--- src/rtl/redux_pkg.sv ---
// rtl/redux_pkg.sv - shared types and constants for the Redux core and its boot loader
package redux_pkg;

  typedef logic [7:0] byte_t;
  typedef logic [7:0] addr_t;

  localparam byte_t SYNC_BYTE_DEFAULT = 8'hA5;

  typedef enum logic [2:0] {
    IDLE,
    LEN,
    DATA,
    CSUM,
    DONE,
    ERR
  } loader_state_t;

endpackage

--- src/rtl/redux_loader_timer.sv ---
// rtl/redux_loader_timer.sv - inter-byte idle counter for the boot loader
module redux_loader_timer #(
  parameter int TIMEOUT = 255
) (
  input  logic clk,
  input  logic reset,
  input  logic clear,
  input  logic enable,
  output logic expired
);

  logic [15:0] count;

  always_ff @(posedge clk or posedge reset) begin
    if (reset) begin
      count <= '0;
    end else if (clear) begin
      count <= '0;
    end else if (enable) begin
      count <= count + 16'd1;
    end
  end

  // Fires on the idle edge that would bring the count up to TIMEOUT.
  assign expired = (TIMEOUT > 0) && enable && !clear && (count == 16'(TIMEOUT - 1));

endmodule

--- src/rtl/redux_loader.sv ---
// rtl/redux_loader.sv - framed byte-stream loader for the Redux instruction memory
module redux_loader
  import redux_pkg::*;
#(
  parameter addr_t START_ADDR = 8'h00,
  parameter byte_t SYNC_BYTE  = SYNC_BYTE_DEFAULT,
  parameter int    TIMEOUT    = 255
) (
  input  logic       clk,
  input  logic       reset,
  input  logic       in_valid,
  input  logic [7:0] in_data,
  output logic       in_ready,
  output logic       imem_we,
  output logic [7:0] imem_addr,
  output logic [7:0] imem_wdata,
  output logic       cpu_reset,
  output logic       done,
  output logic       error
);

  loader_state_t state, state_next;
  logic [8:0]    count;
  byte_t         acc;
  byte_t         csum_sum;
  addr_t         next_addr;
  logic          xfer;
  logic          active;
  logic          expired;

  assign xfer     = in_valid && in_ready;
  assign active   = state inside {LEN, DATA, CSUM};
  assign csum_sum = acc + in_data;

  redux_loader_timer #(.TIMEOUT(TIMEOUT)) u_timer (
    .clk     (clk),
    .reset   (reset),
    .clear   (xfer || !active),
    .enable  (active),
    .expired (expired)
  );

  always_ff @(posedge clk or posedge reset) begin
    if (reset) begin
      state <= IDLE;
    end else begin
      state <= state_next;
    end
  end

  always_comb begin
    state_next = state;
    in_ready   = (state != DONE);
    case (state)
      IDLE, ERR: begin
        if (xfer && in_data == SYNC_BYTE) state_next = LEN;
      end
      LEN: begin
        if (xfer)         state_next = DATA;
        else if (expired) state_next = ERR;
      end
      DATA: begin
        if (xfer && count == 9'd1) state_next = CSUM;
        else if (expired)          state_next = ERR;
      end
      CSUM: begin
        if (xfer)         state_next = (csum_sum == 8'h00) ? DONE : ERR;
        else if (expired) state_next = ERR;
      end
      default: state_next = state;
    endcase
  end

  // Payload bytes reach the memory port exactly one cycle after acceptance.
  always_ff @(posedge clk or posedge reset) begin
    if (reset) begin
      imem_we    <= 1'b0;
      imem_addr  <= START_ADDR;
      imem_wdata <= 8'h00;
      count      <= 9'd0;
      acc        <= 8'h00;
      next_addr  <= START_ADDR;
    end else begin
      imem_we <= 1'b0;
      if (xfer && state == LEN) begin
        count     <= (in_data == 8'h00) ? 9'd256 : {1'b0, in_data};
        acc       <= 8'h00;
        next_addr <= START_ADDR;
      end else if (xfer && state == DATA) begin
        imem_we    <= 1'b1;
        imem_addr  <= next_addr;
        imem_wdata <= in_data;
        acc        <= csum_sum;
        next_addr  <= next_addr + 8'd1;
        count      <= count - 9'd1;
      end
    end
  end

  assign done      = (state == DONE);
  assign error     = (state == ERR);
  assign cpu_reset = (state != DONE);

endmodule

--- config.mk ---
export PLATFORM = ihp-sg13g2
export DESIGN_NAME = redux_loader
export DESIGN_NICKNAME = d
export VERILOG_FILES = /design/src/rtl/redux_pkg.sv /design/src/rtl/redux_loader_timer.sv /design/src/rtl/redux_loader.sv
export SDC_FILE = /design/constraint.sdc
export NUM_CORES = 1
export LEC_CHECK = 0
export ABC_AREA = 1
export BUFFER_PORTS_ARGS = -buffer_cell sg13g2_buf_4
export CORE_UTILIZATION = 58
export CTS_BUF_LIST = sg13g2_buf_16
export CTS_CLUSTER_DIAMETER = 120
export DETAILED_ROUTE_END_ITERATION = 16
export PLACE_DENSITY = 0.82
export SETUP_SLACK_MARGIN = 0.05
export SLEW_MARGIN = 40
export SYNTH_ARGS = -nofsm -noshare
export SYNTH_HDL_FRONTEND = slang
export SYNTH_SLANG_ARGS = --single-unit
--- constraint.sdc ---
create_clock -name clk -period 2 [get_ports clk]
set_input_delay 0.4 -clock clk [delete_from_list [all_inputs] [get_ports clk]]
set_output_delay 0.4 -clock clk [all_outputs]
set_load 0.05 [all_outputs]
=== Word level (Yosys, flattened, before mapping) ===
Index checks and enable logic that the tools add are counted.

* Add/sub/neg operators: 4
* Equality and inequality tests: 10
* Mux-type cells: 18
* Bitwise gates (word level): 1
* Reduce and logical (&&, ||, !) cells: 20

{| class="wikitable"
|+ Operator list
! kind !! number
|-
| $mux 16 || 2
|-
| $mux 8 || 4
|-
| $mux 9 || 3
|-
| $add 16x1->16 const B || 1
|-
| $eq 16x8->1 const B || 1
|-
| $logic_not 8->1 || 2
|-
| $mux 3 || 5
|-
| $pmux 3 s4 || 1
|-
| $eq 9x1->1 const B || 1
|-
| $sub 9x1->9 const B || 1
|-
| $add 8x1->8 const B || 1
|-
| $add 8x8->8 || 1
|-
| $eq 8x8->1 const B || 1
|-
| $logic_and 1x1->1 || 7
|-
| $eq 3x2->1 const B || 2
|-
| $eq 3x3->1 const B || 2
|-
| $reduce_and 2->1 || 2
|-
| $reduce_bool 2->1 || 2
|-
| $reduce_bool 4->1 || 1
|-
| $eq 3x1->1 const B || 1
|-
| $logic_not 3->1 || 1
|-
| $mux 1 || 3
|-
| $ne 3x3->1 const B || 1
|-
| $reduce_bool 3->1 || 1
|-
| 5 further kinds || 6
|}

* Flip-flop bits (word level): 61
* Output and inout port bits: 21
* Word-level logic and storage cells: 61

=== Logic depth before layout (Yosys ltp) ===
Gate-level depths: netlist of run 1.

* Depth in word-level cells: 10
* Gate-level depth with buffers: 18
* Gate-level depth less buffers: 18

=== Cells and area by module ===
A second synthesis of run 1 with hierarchy kept.

* Cells, all modules: 394
* Area, all modules: 5933.0 sq um

{| class="wikitable"
|+ By module, submodules not included
! module !! instances !! cells each !! area each (sq um) !! seq. area each (sq um)
|-
| redux_loader || 1 || 284 || 4376.2 || 2204.5
|-
| redux_loader_timer || 1 || 110 || 1556.8 || 783.8
|}

=== Worst setup path before layout of run 1 ===
OpenSTA, ideal clock, no wires.

* Kind: register to register
* From: register state[2]
* To: register state[0]
* Library setup time: 0.117 ns
* Arrival time: 1.353 ns
* Setup slack: 0.530 ns
* Cell stages (with the launch flop): 11
* Buffers on the path: 0
* Period minus slack after synthesis: 1.470 ns
* Path through: dfrbpq_1 > inv_1 > nor2_1 > nand2_1 > inv_1 > nor2_1 > nand3_1 > o21ai_1 > nor2_1 > nand2_1 > nand2_2

{| class="wikitable"
|+ RTL lines
! item !! RTL line !! text
|-
| start, declared || redux_loader.sv:22 || <nowiki>loader_state_t state, state_next;</nowiki>
|-
| start signal, assigned || redux_loader.sv:47 || <nowiki>state <= state_next;</nowiki>
|-
| $ne 3x3->1 (*) || n/a ||
|-
| via cpu_reset || redux_loader.sv:17 || <nowiki>output logic cpu_reset,</nowiki>
|-
| $logic_and 1x1->1 (*) || redux_loader.sv:31 || <nowiki>assign xfer = in_valid && in_ready;</nowiki>
|-
| $logic_or 1x1->1 || redux_loader.sv:38 || <nowiki>.clear (xfer || !active),</nowiki>
|-
| $logic_not 1->1 || redux_loader_timer.sv:25 || <nowiki>assign expired = (TIMEOUT > 0) && enable && !clear && (count == 16'(TIMEOUT - 1));</nowiki>
|-
| $logic_and 1x1->1 (2 in a row) || redux_loader_timer.sv:25 ||
|-
| $mux 3 || n/a ||
|-
| $mux 3 (on tied branches) || redux_loader.sv:67, redux_loader.sv:59, redux_loader.sv:63 ||
|-
| $pmux 3 s4 || redux_loader.sv:54 || <nowiki>case (state)</nowiki>
|}

The timed path passes the listed nets; every way through them passes the cells marked *.
A chain may end at the register's enable or synchronous reset.

=== Final worst setup path of run 1 ===
* From: register state[1]
* To: register next_addr[7]

* Cells in the longest elaborated chain, start to end: 4

{| class="wikitable"
|+ Ends and longest elaborated chain
! item !! RTL line !! text
|-
| $ne 3x3->1 || redux_loader.sv:53 || <nowiki>in_ready = (state != DONE);</nowiki>
|-
| $logic_and 1x1->1 || redux_loader.sv:31 ||
|-
| $logic_and 1x1->1 (on tied branches) || redux_loader.sv:85, redux_loader.sv:89 ||
|-
| $mux 8 or $reduce_bool 2->1 (tied branches) || n/a ||
|-
| end signal, assigned || redux_loader.sv:94 || <nowiki>next_addr <= next_addr + 8'd1;</nowiki>
|-
| end, declared || redux_loader.sv:26 || <nowiki>addr_t next_addr;</nowiki>
|}

Parallel ways exist; a longest one is shown, timed or not.

==> impl_metrics.json, run 1 <==
{
  "status": "finished, violations left",
  "failed_checks": "fanout limit",
  "drt-initial-drc-count": 134,
  "h-tree-depth": 4,
  "pwr-share-comb_pct": 24.2,
  "use_metal3_pct": 10.9,
  "die_y_um": 133,
  "rsz0062_at_grt": "no",
  "fin_util_pct": 74.8,
  "wirelength_um": 9670,
  "hold_class": "register to register",
  "setup_viol": 0,
  "final_common_cell": "dfrbpq_1",
  "syn2layout_area_growth_pct": 24.3,
  "antenna_found_initial": 0,
  "p_sw_mw": 1.41,
  "power.density_nw_per_um2": 761,
  "top_level_ports": 32,
  "seqPwrFrac_pct": 44.0,
  "syn_inst": 354,
  "placed_area_um2": 6100,
  "placementRows": 25,
  "clockPowerShare_pct": 31.8,
  "tap_cells": 0,
  "fanout_violations": 1,
  "grt_pass1_vias": 2568,
  "cts_resized": 0,
  "ant_nets": 0,
  "maxCapViolCount": 0,
  "worst_pin_slew_ns": 0.246,
  "final_cell_mix": "61 x dfrbpq_1, 53 x inv_1, 47 x nor2_1",
  "drive_above_1_share_pct": 17.1,
  "cp_data_arrival_time_ns": 1.59,
  "final-max-slew-violation-count": 0,
  "clockBufferDepth": 2,
  "synthesis.area_um2": 5540,
  "gr-total-overflow": 0,
  "top_usage_layer": "Metal2",
  "cts-buffers-inserted": 17,
  "dr.pass1.iters": 4,
  "totalPowerFinal_mw": 5.25,
  "skew_ns": 0.00388,
  "grt_util_metal2_pct": 22.8,
  "start_util_pct": 60.2,
  "startpoint_type": "register",
  "grt_max_degree": 17,
  "grt_usage_pct": 8.08,
  "fin_tns_setup_ns": 0,
  "wl_metal4_um": 385,
  "ir_drop_uv": 8450,
  "dr_wl_metal3_um": 3730,
  "fin_crit_ns": 1.51,
  "gp_congestion": 0.445,
  "insertion_delay_ns": 0.21,
  "intPower_mw": 3.84,
  "antenna_cells": 0,
  "critical_path_class": "register to register",
  "ys_warn_count": 1,
  "numPortBuffers": 31,
  "cts_tree": "built",
  "max_freq_ghz": 0.660,
  "cts.sinks": 61,
  "min_period_over_period_pct": 75.7,
  "end_kind": "register",
  "grt_pass1_wl_um": 15800,
  "metal4_usage_pct": 0.133,
  "core_area_um2": 9210,
  "clk_pin_slew_worst_paths_ns": 0.02,
  "final_cell_area_um2": 6890,
  "drc": 0,
  "hold_viol_final": 0,
  "p_leak_nw": 201,
  "synthesis.nets": 365,
  "synth_seq_cells": 61,
  "postCtsHoldBufs": 0,
  "die-area_um2": 17600,
  "fin_nets": 430,
  "critPathMaxFanout": 8,
  "ys_seq_area_share_pct": 53.9,
  "dieWidth_um": 133,
  "via_count": 2540,
  "clockRootBuffer": "buf_16",
  "wl_per_cell_um": 23.0,
  "drt-metal2-wl_um": 5550,
  "syn_area_per_cell_um2": 15.7,
  "swShare_pct": 26.8,
  "relSlewSlack_pct": 90.2,
  "detailedPlacementHpwl_um": 7200,
  "synth_cell_type_count": 26,
  "worstPathRequired_ns": 2.08,
  "via_per_inst": 6.05,
  "postCtsSetupRepairBufs": 0
}
metrics by stage:
| stage | worst slack (ns) | hold WS (ns) | std cells |
|---|---|---|---|
| 3_5_place_dp | 0.355 | 0.294 | 400 |
| 5_1_grt | 0.339 | 0.316 | 420 |
| 2_1_floorplan | 0.322 | 0.262 | 354 |
| 4_1_cts | 0.507 | 0.301 | 420 |
| 6_report | 0.485 | 0.299 | 420 |
| 3_3_place_gp | 0.405 | 0.279 | 400 |
synth_stat cells:
cell type / instances / area [µm²]
nor2b_2: 2 / 25.4
a21oi_1: 16 / 145
nor3_2: 1 / 16.3
nor3_1: 29 / 263
nand4_1: 4 / 43.5
nor4_1: 7 / 76.2
nand3_1: 10 / 90.7
nand2_1: 37 / 269
xnor2_1: 5 / 72.6
nand2b_1: 3 / 27.2
o21ai_1: 23 / 209
a221oi_1: 1 / 14.5
inv_1: 50 / 272
nand3b_1: 2 / 25.4
nor2_2: 6 / 65.3
buf_1: 8 / 58.1
nor2b_1: 4 / 36.3
mux2_1: 7 / 127
and3_1: 1 / 12.7
dfrbpq_1: 61 / 2990
xor2_1: 8 / 116
nand2_2: 14 / 152
a22oi_1: 4 / 43.4
nor2_1: 47 / 341
and4_1: 1 / 14.5
a21o_1: 3 / 38.1
critical path, cell delays in order, from the launching register on:
cell	delay, ns
dfrbpq_1	0.25
inv_1	0.08
nor3_1	0.09
inv_1	0.08
nor2_2	0.11
nand2_1	0.10
nor2_2	0.09
nand2_1	0.10
nor3_2	0.14
and3_1	0.19
o21ai_1	0.09
a21oi_1	0.08
area by class of cell:
class | instances | area [µm²]
flip-flops and latches | 61 | 2990
fillers | 389 | 2320
multi-input cells | 235 | 2220
clock buffers | 17 | 771
repair buffers | 54 | 619
inverters | 50 | 272
clock inverters | 3 | 16.3
cell families (layout without fill, tap and decap cells):
| logic type | count (synthesis) | in the layout | synth area share [%] |
|---|---|---|---|
| and+or+nand+nor | 168 | 168 | 26.3 |
| DFF | 61 | 61 | 53.9 |
| buffers and inverters | 58 | 124 | 5.96 |
| AOI/OAI and AO/OA | 47 | 47 | 8.12 |
| xor gates and xnor gates | 13 | 13 | 3.40 |
| muxes | 7 | 7 | 2.29 |
power by group through the flow:
stage,clock network [mW],registers (mW),logic (mW)
floorplan,0,2.50,0.658
global placement,0,2.31,1.22
detailed placement,0,2.32,1.26
CTS,1.68,2.31,1.28
global route,1.73,2.34,1.39
finish,1.67,2.31,1.27
layer usage:
| metal | up-vias | part of all wire, % |
|---|---|---|
| Metal1 | 1340 | - |
| Metal2 | 1136 | 57 |
| Metal3 | 64 | 39 |
| Metal4 | 0 | 4.0 |
| Metal5 | - | 0 |
registers in the layout, indices dropped and copies added (netlist names):
name	cells
imem_addr	8
state	3
acc	8
u_timer.count	16
imem_we	1
next_addr	8
count	9
imem_wdata	8
final timing paths:
kind | startpoint | to | slack, ns | depth (start not counted)
worst max-delay path | state[1] | next_addr[7] | 0.49 | 11
worst min-delay path | u_timer.count[0] | u_timer.count[0] | 0.30 | 1
worst max register to register | state[1] | next_addr[7] | 0.49 | 11
worst min register to register | u_timer.count[0] | u_timer.count[0] | 0.30 | 1
max in group asynchronous | reset | count[4] | 1.01 | 4
min in group asynchronous | reset | next_addr[7] | 0.45 | 2
Note: power is estimated with default switching activity, not from simulation.
==> run 2: changes to the inputs <==
--- a/config.mk
+++ b/config.mk
@@ -7,11 +7,11 @@
 export LEC_CHECK = 0
 export ABC_AREA = 1
 export BUFFER_PORTS_ARGS = -buffer_cell sg13g2_buf_4
-export CORE_UTILIZATION = 58
+export CORE_UTILIZATION = 53
 export CTS_BUF_LIST = sg13g2_buf_16
 export CTS_CLUSTER_DIAMETER = 120
 export DETAILED_ROUTE_END_ITERATION = 16
-export PLACE_DENSITY = 0.82
+export PLACE_DENSITY = 0.79
 export SETUP_SLACK_MARGIN = 0.05
 export SLEW_MARGIN = 40
 export SYNTH_ARGS = -nofsm -noshare
==> constraint.sdc (replaced) <==
create_clock -name clk -period 1.3 [get_ports clk]
set_input_delay 0.26 -clock clk [delete_from_list [all_inputs] [get_ports clk]]
set_output_delay 0.26 -clock clk [all_outputs]
set_load 0.05 [all_outputs]
==> run 2 against run 1 <==
  * Routed wire length increased by 6.1%
  * Highest routed layer is now Metal5
  * The run ends with fanout limit, setup timing unresolved
  * Critical path type unchanged
  * Total power increased by 58%
  * Clock power rose by 54%
  * Flip-flop and latch count unchanged
  * Non-clock buffer count rose by 50
  * Cell count rose by 12%
  * Die area up 6.9%
  * Global-route usage shrank 0.33 points
==> impl_metrics.json, run 2 (same netlist as run 1, synthesis figures left out) <==
{
  "place_ws_ns": -0.162,
  "clockPowerShare_pct": 31.0,
  "final-max-slew-violation-count": 0,
  "ant_nets": 0,
  "fanout_violations": 1,
  "top_level_ports": 32,
  "clockBufferDepth": 2,
  "grt_util_metal2_pct": 20.8,
  "clk_pin_slew_worst_paths_ns": 0.02,
  "max_freq_ghz": 0.767,
  "rrSetupSlack_ns": -0.003,
  "dieWidth_um": 137,
  "crit_path_start": "acc[1]",
  "fin_tns_setup_ns": -0.00326,
  "final_cell_mix": "61 x buf_1, 54 x dfrbpq_1, 50 x inv_1",
  "status": "finished, violations left",
  "critical_path_class": "register to register",
  "largest_register_ffs": 16,
  "critPathMaxFanout": 3,
  "power.density_nw_per_um2": 1130,
  "final_common_cell": "buf_1",
  "via_per_inst": 5.81,
  "p_sw_mw": 2.23,
  "drive_above_1_share_pct": 22.3,
  "numPortBuffers": 31,
  "gr-total-overflow": 0,
  "dr.pass1.iters": 4,
  "clockRootBuffer": "buf_16",
  "grt_pass1_vias": 2720,
  "gp_congestion": 0.497,
  "syn2layout_area_growth_pct": 32.6,
  "end_kind": "register",
  "drt-initial-drc-count": 252,
  "maxCapViolCount": 0,
  "h-tree-depth": 4,
  "hold_viol_final": 0,
  "min_period_over_period_pct": 100,
  "detailedPlacementHpwl_um": 7690,
  "cts.sinks": 61,
  "relSlewSlack_pct": 90.2,
  "startpoint_type": "register",
  "metal4_usage_pct": 0.343,
  "largest_register": "u_timer.count",
  "grt_max_degree": 17,
  "worstPathRequired_ns": 1.39,
  "wl_per_cell_um": 21.8,
  "top_usage_layer": "Metal2",
  "tap_cells": 0,
  "totalPowerFinal_mw": 8.29,
  "nFillCells": 448,
  "intPower_mw": 6.06,
  "p_leak_nw": 224,
  "cp_data_arrival_time_ns": 1.40,
  "antenna_found_initial": 0,
  "ir_drop_uv": 13400,
  "worst_pin_slew_ns": 0.245,
  "setup_ws_ns": -0.00326,
  "fin_crit_ns": 1.30,
  "pwr-share-comb_pct": 26.1,
  "placed_area_um2": 6390,
  "rsz0062_at_grt": "yes",
  "via_count": 2733,
  "r2r-start": "acc[1]",
  "fin_nets": 480,
  "drc": 0,
  "skew_ns": 0.00733,
  "worstHoldStart": "in_data[6]",
  "start_util_pct": 55.4,
  "setup_viol": 1,
  "fin_util_pct": 73.5,
  "antenna_cells": 0,
  "failed_checks": "fanout limit, setup timing",
  "wirelength_um": 10300,
  "hold_class": "input pin to register",
  "placementRows": 26,
  "grt_pass1_wl_um": 16600,
  "top_regs": "u_timer.count: 16 flops, count: 9 flops",
  "cts_tree": "built",
  "grt_usage_pct": 7.75,
  "die_y_um": 137,
  "seqPwrFrac_pct": 42.8,
  "core_area_um2": 10000,
  "insertion_delay_ns": 0.21,
  "use_metal3_pct": 11.1,
  "final_cell_area_um2": 7350,
  "cts-buffers-inserted": 17,
  "die-area_um2": 18800,
  "swShare_pct": 26.9
}
==> run 2: cell types whose count changed in the layout (fill, tap and decap cells not counted), moves of 6 or more <==
cell,before,now
dfrbpq_2,0,7
nand2_2,14,20
dfrbpq_1,61,54
nand2_1,37,31
buf_2,1,12
buf_1,22,61
==> run 2: path summary, 6_finish.rpt <==
path / end / depth (start not counted)
min in group asynchronous: next_addr[0] / 2
min reg2reg: next_addr[7] / 1
min: imem_wdata[6] / 2
max reg2reg: state[0] / 16
max in group asynchronous: u_timer.count[11] / 4
max: state[0] / 16
==> run 2: power groups by stage <==
stage | clock (mW) | combinational, mW | sequential (mW)
after global routing | 2.68 | 2.38 | 3.59
after global placement | 0 | 2.05 | 3.53
after floorplan | 0 | 1.02 | 3.84
after CTS | 2.61 | 2.12 | 3.54
after detailed placement | 0 | 2.10 | 3.54
final | 2.57 | 2.17 | 3.55
==> run 2: what timing repair did <==
item,CTS,global route
pin swaps,6,13
hold buffers,0,0
endpoints found under the setup margin,3,31
setup buffers,1,12
resized for setup,4,18
==> run 2: critical path, cell delays in order, from the launching register on <==
cell      delay [ns]
dfrbpq_2        0.19
nor2_2          0.07
o21ai_1         0.09
nand2_1         0.06
nand2_2         0.05
nand2_2         0.04
nand2_2         0.06
nand2_1         0.05
nand2_2         0.07
xor2_1          0.11
nor2_1          0.08
nor2b_2         0.11
nand2_1         0.05
nand2_1         0.04
nand2_2         0.05
nand2_2         0.03
nand2_2         0.03
==> run 2: cell type report <==
cell class	count	area (µm²)	share of cell area [%]
clock buffers	17	771	10.5
multi-input cells	235	2280	31.1
clock inverters	3	16.3	0.222
inverters	50	278	3.78
flip-flops and latches	61	3000	40.8
repair buffers	104	1000	13.6
==> run 2: metal layers <==
| metal | share of wire, % | routed length (µm) |
|---|---|---|
| Metal5 | 0.12 | 12 |
| Metal4 | 5.2 | 536 |
| Metal3 | 40 | 4130 |
| Metal2 | 54 | 5580 |
==> run 2: per-stage QoR <==
step	std cells	hold WS (ns)
6_report	470	0.264
4_1_cts	458	0.253
5_1_grt	470	0.249
3_3_place_gp	437	0.281
2_1_floorplan	354	0.262
3_5_place_dp	437	0.291
==> run 3: changes to the inputs <==
--- a/config.mk
+++ b/config.mk
@@ -7,11 +7,14 @@
 export LEC_CHECK = 0
 export ABC_AREA = 1
 export BUFFER_PORTS_ARGS = -buffer_cell sg13g2_buf_4
-export CORE_UTILIZATION = 53
+export CELL_PAD_IN_SITES_DETAIL_PLACEMENT = 1
+export CELL_PAD_IN_SITES_GLOBAL_PLACEMENT = 1
+export CORE_UTILIZATION = 42
 export CTS_BUF_LIST = sg13g2_buf_16
 export CTS_CLUSTER_DIAMETER = 120
 export DETAILED_ROUTE_END_ITERATION = 16
-export PLACE_DENSITY = 0.79
+export MAX_ROUTING_LAYER = Metal4
+export PLACE_DENSITY = 0.78
 export SETUP_SLACK_MARGIN = 0.05
 export SLEW_MARGIN = 40
 export SYNTH_ARGS = -nofsm -noshare
==> run 3 against run 2 <==
  * The flow finishes with violations (fanout limit)
  * Cell count grew 2.1%
  * First-iteration DRC count down 41%
  * Design area increased by 2.2%
  * Critical path depth up 2
  * Register-to-register slack hardly changed
  * Sequential power is essentially flat
  * Worst hold slack improved by 0.0058 ns
  * Largest power group unchanged
==> impl_metrics.json, run 3 (same netlist as run 1, synthesis figures left out) <==
{
  "startpoint_type": "register",
  "grt_max_degree": 17,
  "r2r-end": "state[0]",
  "via_per_inst": 5.70,
  "relSlewSlack_pct": 90.6,
  "gp_congestion": 0.547,
  "clockBufferDepth": 2,
  "syn2layout_area_growth_pct": 35.6,
  "antenna_cells": 0,
  "top_regs": "u_timer.count: 16 flops, count: 9 flops",
  "insertion_delay_ns": 0.21,
  "cts.sinks": 61,
  "worst_pin_slew_ns": 0.235,
  "numPortBuffers": 31,
  "nFillCells": 871,
  "totalPowerFinal_mw": 8.43,
  "clk_pin_slew_worst_paths_ns": 0.02,
  "grt_usage_pct": 10.2,
  "top_level_ports": 32,
  "wirelength_um": 11400,
  "final_cell_count_no_fill": 480,
  "ant_nets": 0,
  "gr-total-overflow": 0,
  "cts-buffers-inserted": 17,
  "clockRootBuffer": "buf_16",
  "fin_crit_ns": 1.29,
  "dieWidth_um": 150,
  "die-area_um2": 22500,
  "final_cell_area_um2": 7520,
  "fin_tns_setup_ns": 0,
  "fin_nets": 490,
  "rsz0062_at_grt": "yes",
  "detailedPlacementHpwl_um": 8450,
  "largest_register_ffs": 16,
  "via_count": 2735,
  "max_freq_ghz": 0.775,
  "fin_util_pct": 58.0,
  "ir_drop_uv": 11300,
  "postCtsHoldBufs": 0,
  "core_area_um2": 13000,
  "r2r-start": "acc[1]",
  "cts_tree": "built",
  "hold_viol_final": 0,
  "place_ws_ns": -0.152,
  "final_common_cell": "buf_1",
  "die_y_um": 150,
  "antenna_found_initial": 0,
  "dr.pass1.iters": 4,
  "hold_class": "input pin to register",
  "h-tree-depth": 4,
  "grt_pass1_wl_um": 18600,
  "placementRows": 30,
  "worstPathRequired_ns": 1.40,
  "drive_above_1_share_pct": 25.8,
  "failed_checks": "fanout limit",
  "tap_cells": 0,
  "setup_viol": 0,
  "fanout_violations": 1,
  "rr_worst_depth": 18,
  "drt-initial-drc-count": 149,
  "status": "finished, violations left",
  "final-max-slew-violation-count": 0,
  "p_leak_nw": 341,
  "grt_pass1_vias": 3005,
  "skew_ns": 0.00712,
  "endpoint": "state[0]",
  "placed_area_um2": 6460,
  "whs_ns": 0.270,
  "final_cell_mix": "60 x buf_1, 55 x dfrbpq_1, 48 x inv_1",
  "min_period_over_period_pct": 99.2,
  "cp_data_arrival_time_ns": 1.39,
  "end_kind": "register",
  "critPathMaxFanout": 3,
  "critical_path_class": "register to register",
  "power.density_nw_per_um2": 1120,
  "maxCapViolCount": 0,
  "dp.cells": 443,
  "setup_ws_ns": 0.0102,
  "crit_path_start": "acc[1]",
  "wl_per_cell_um": 23.8,
  "largest_register": "u_timer.count",
  "drc": 0,
  "start_util_pct": 42.8,
  "rrSetupSlack_ns": 0.01
}
run 3: cell types whose count changed in the layout (fill, tap and decap cells not counted), sizes merged:
cell	delta
buf	+10
run 3: area by class of cell:
| cell class | instances | area [µm²] | area share (%) |
|---|---|---|---|
| clock buffer | 17 | 771 | 10.3 |
| multi-input combinational | 235 | 2320 | 30.9 |
| timing repair buffer | 114 | 1120 | 15.0 |
| clock inverter | 3 | 16.3 | 0.217 |
| inverter | 50 | 281 | 3.74 |
| sequential | 61 | 3000 | 39.9 |
run 3: worst max-delay path, stage by stage, from the launching register on:
cell and delay, ns:
dfrbpq_2 0.19, nor2_2 0.06, o21ai_1 0.09, nand2_1 0.05, nand2_2 0.06, nand2_2 0.04
nand2_2 0.06, nand2_2 0.04, nand2_2 0.06, nand2_2 0.04, nand3_1 0.12, nand2_2 0.06
nand2_2 0.05, nand2_2 0.04, nand2_1 0.05, nand2_1 0.05, nand2_2 0.05, nand2_2 0.03
nand2_2 0.03
run 3: repair_timing:
item,CTS,global route
endpoints found under the setup margin,5,45
setup buffers,12,7
cloned,0,0
pin swaps,8,9
gates resized for setup,9,35
run 3: routing by layer:
layer / part of all wire (%) / wire, µm / vias up / global-route usage, %
Metal5: 0 / 0 / - / -
Metal4: 0.94 / 107 / 0 / 0.0618
Metal3: 38 / 4350 / 18 / 10.7
Metal2: 61 / 6970 / 1250 / 19.7
Metal1: - / - / 1467 / -
run 3: worst min path at each step:
stage | from | to | cells past startpoint
final | in_data[4] | imem_wdata[4] | 2
after global routing | in_data[4] | imem_wdata[4] | 2
after CTS | in_data[6] | imem_wdata[6] | 2
after detailed placement | count[5] | count[5] | 2
after global placement | count[5] | count[5] | 2
after floorplan | next_addr[7] | next_addr[7] | 1
run 3: power by group:
| part | total, mW | internal [mW] | switching (mW) |
|---|---|---|---|
| sequential | 3.53 | 3.30 | 0.231 |
| clock | 2.59 | 1.89 | 0.699 |
| combinational | 2.31 | 0.915 | 1.39 |
| total | 8.43 | 6.10 | 2.32 |
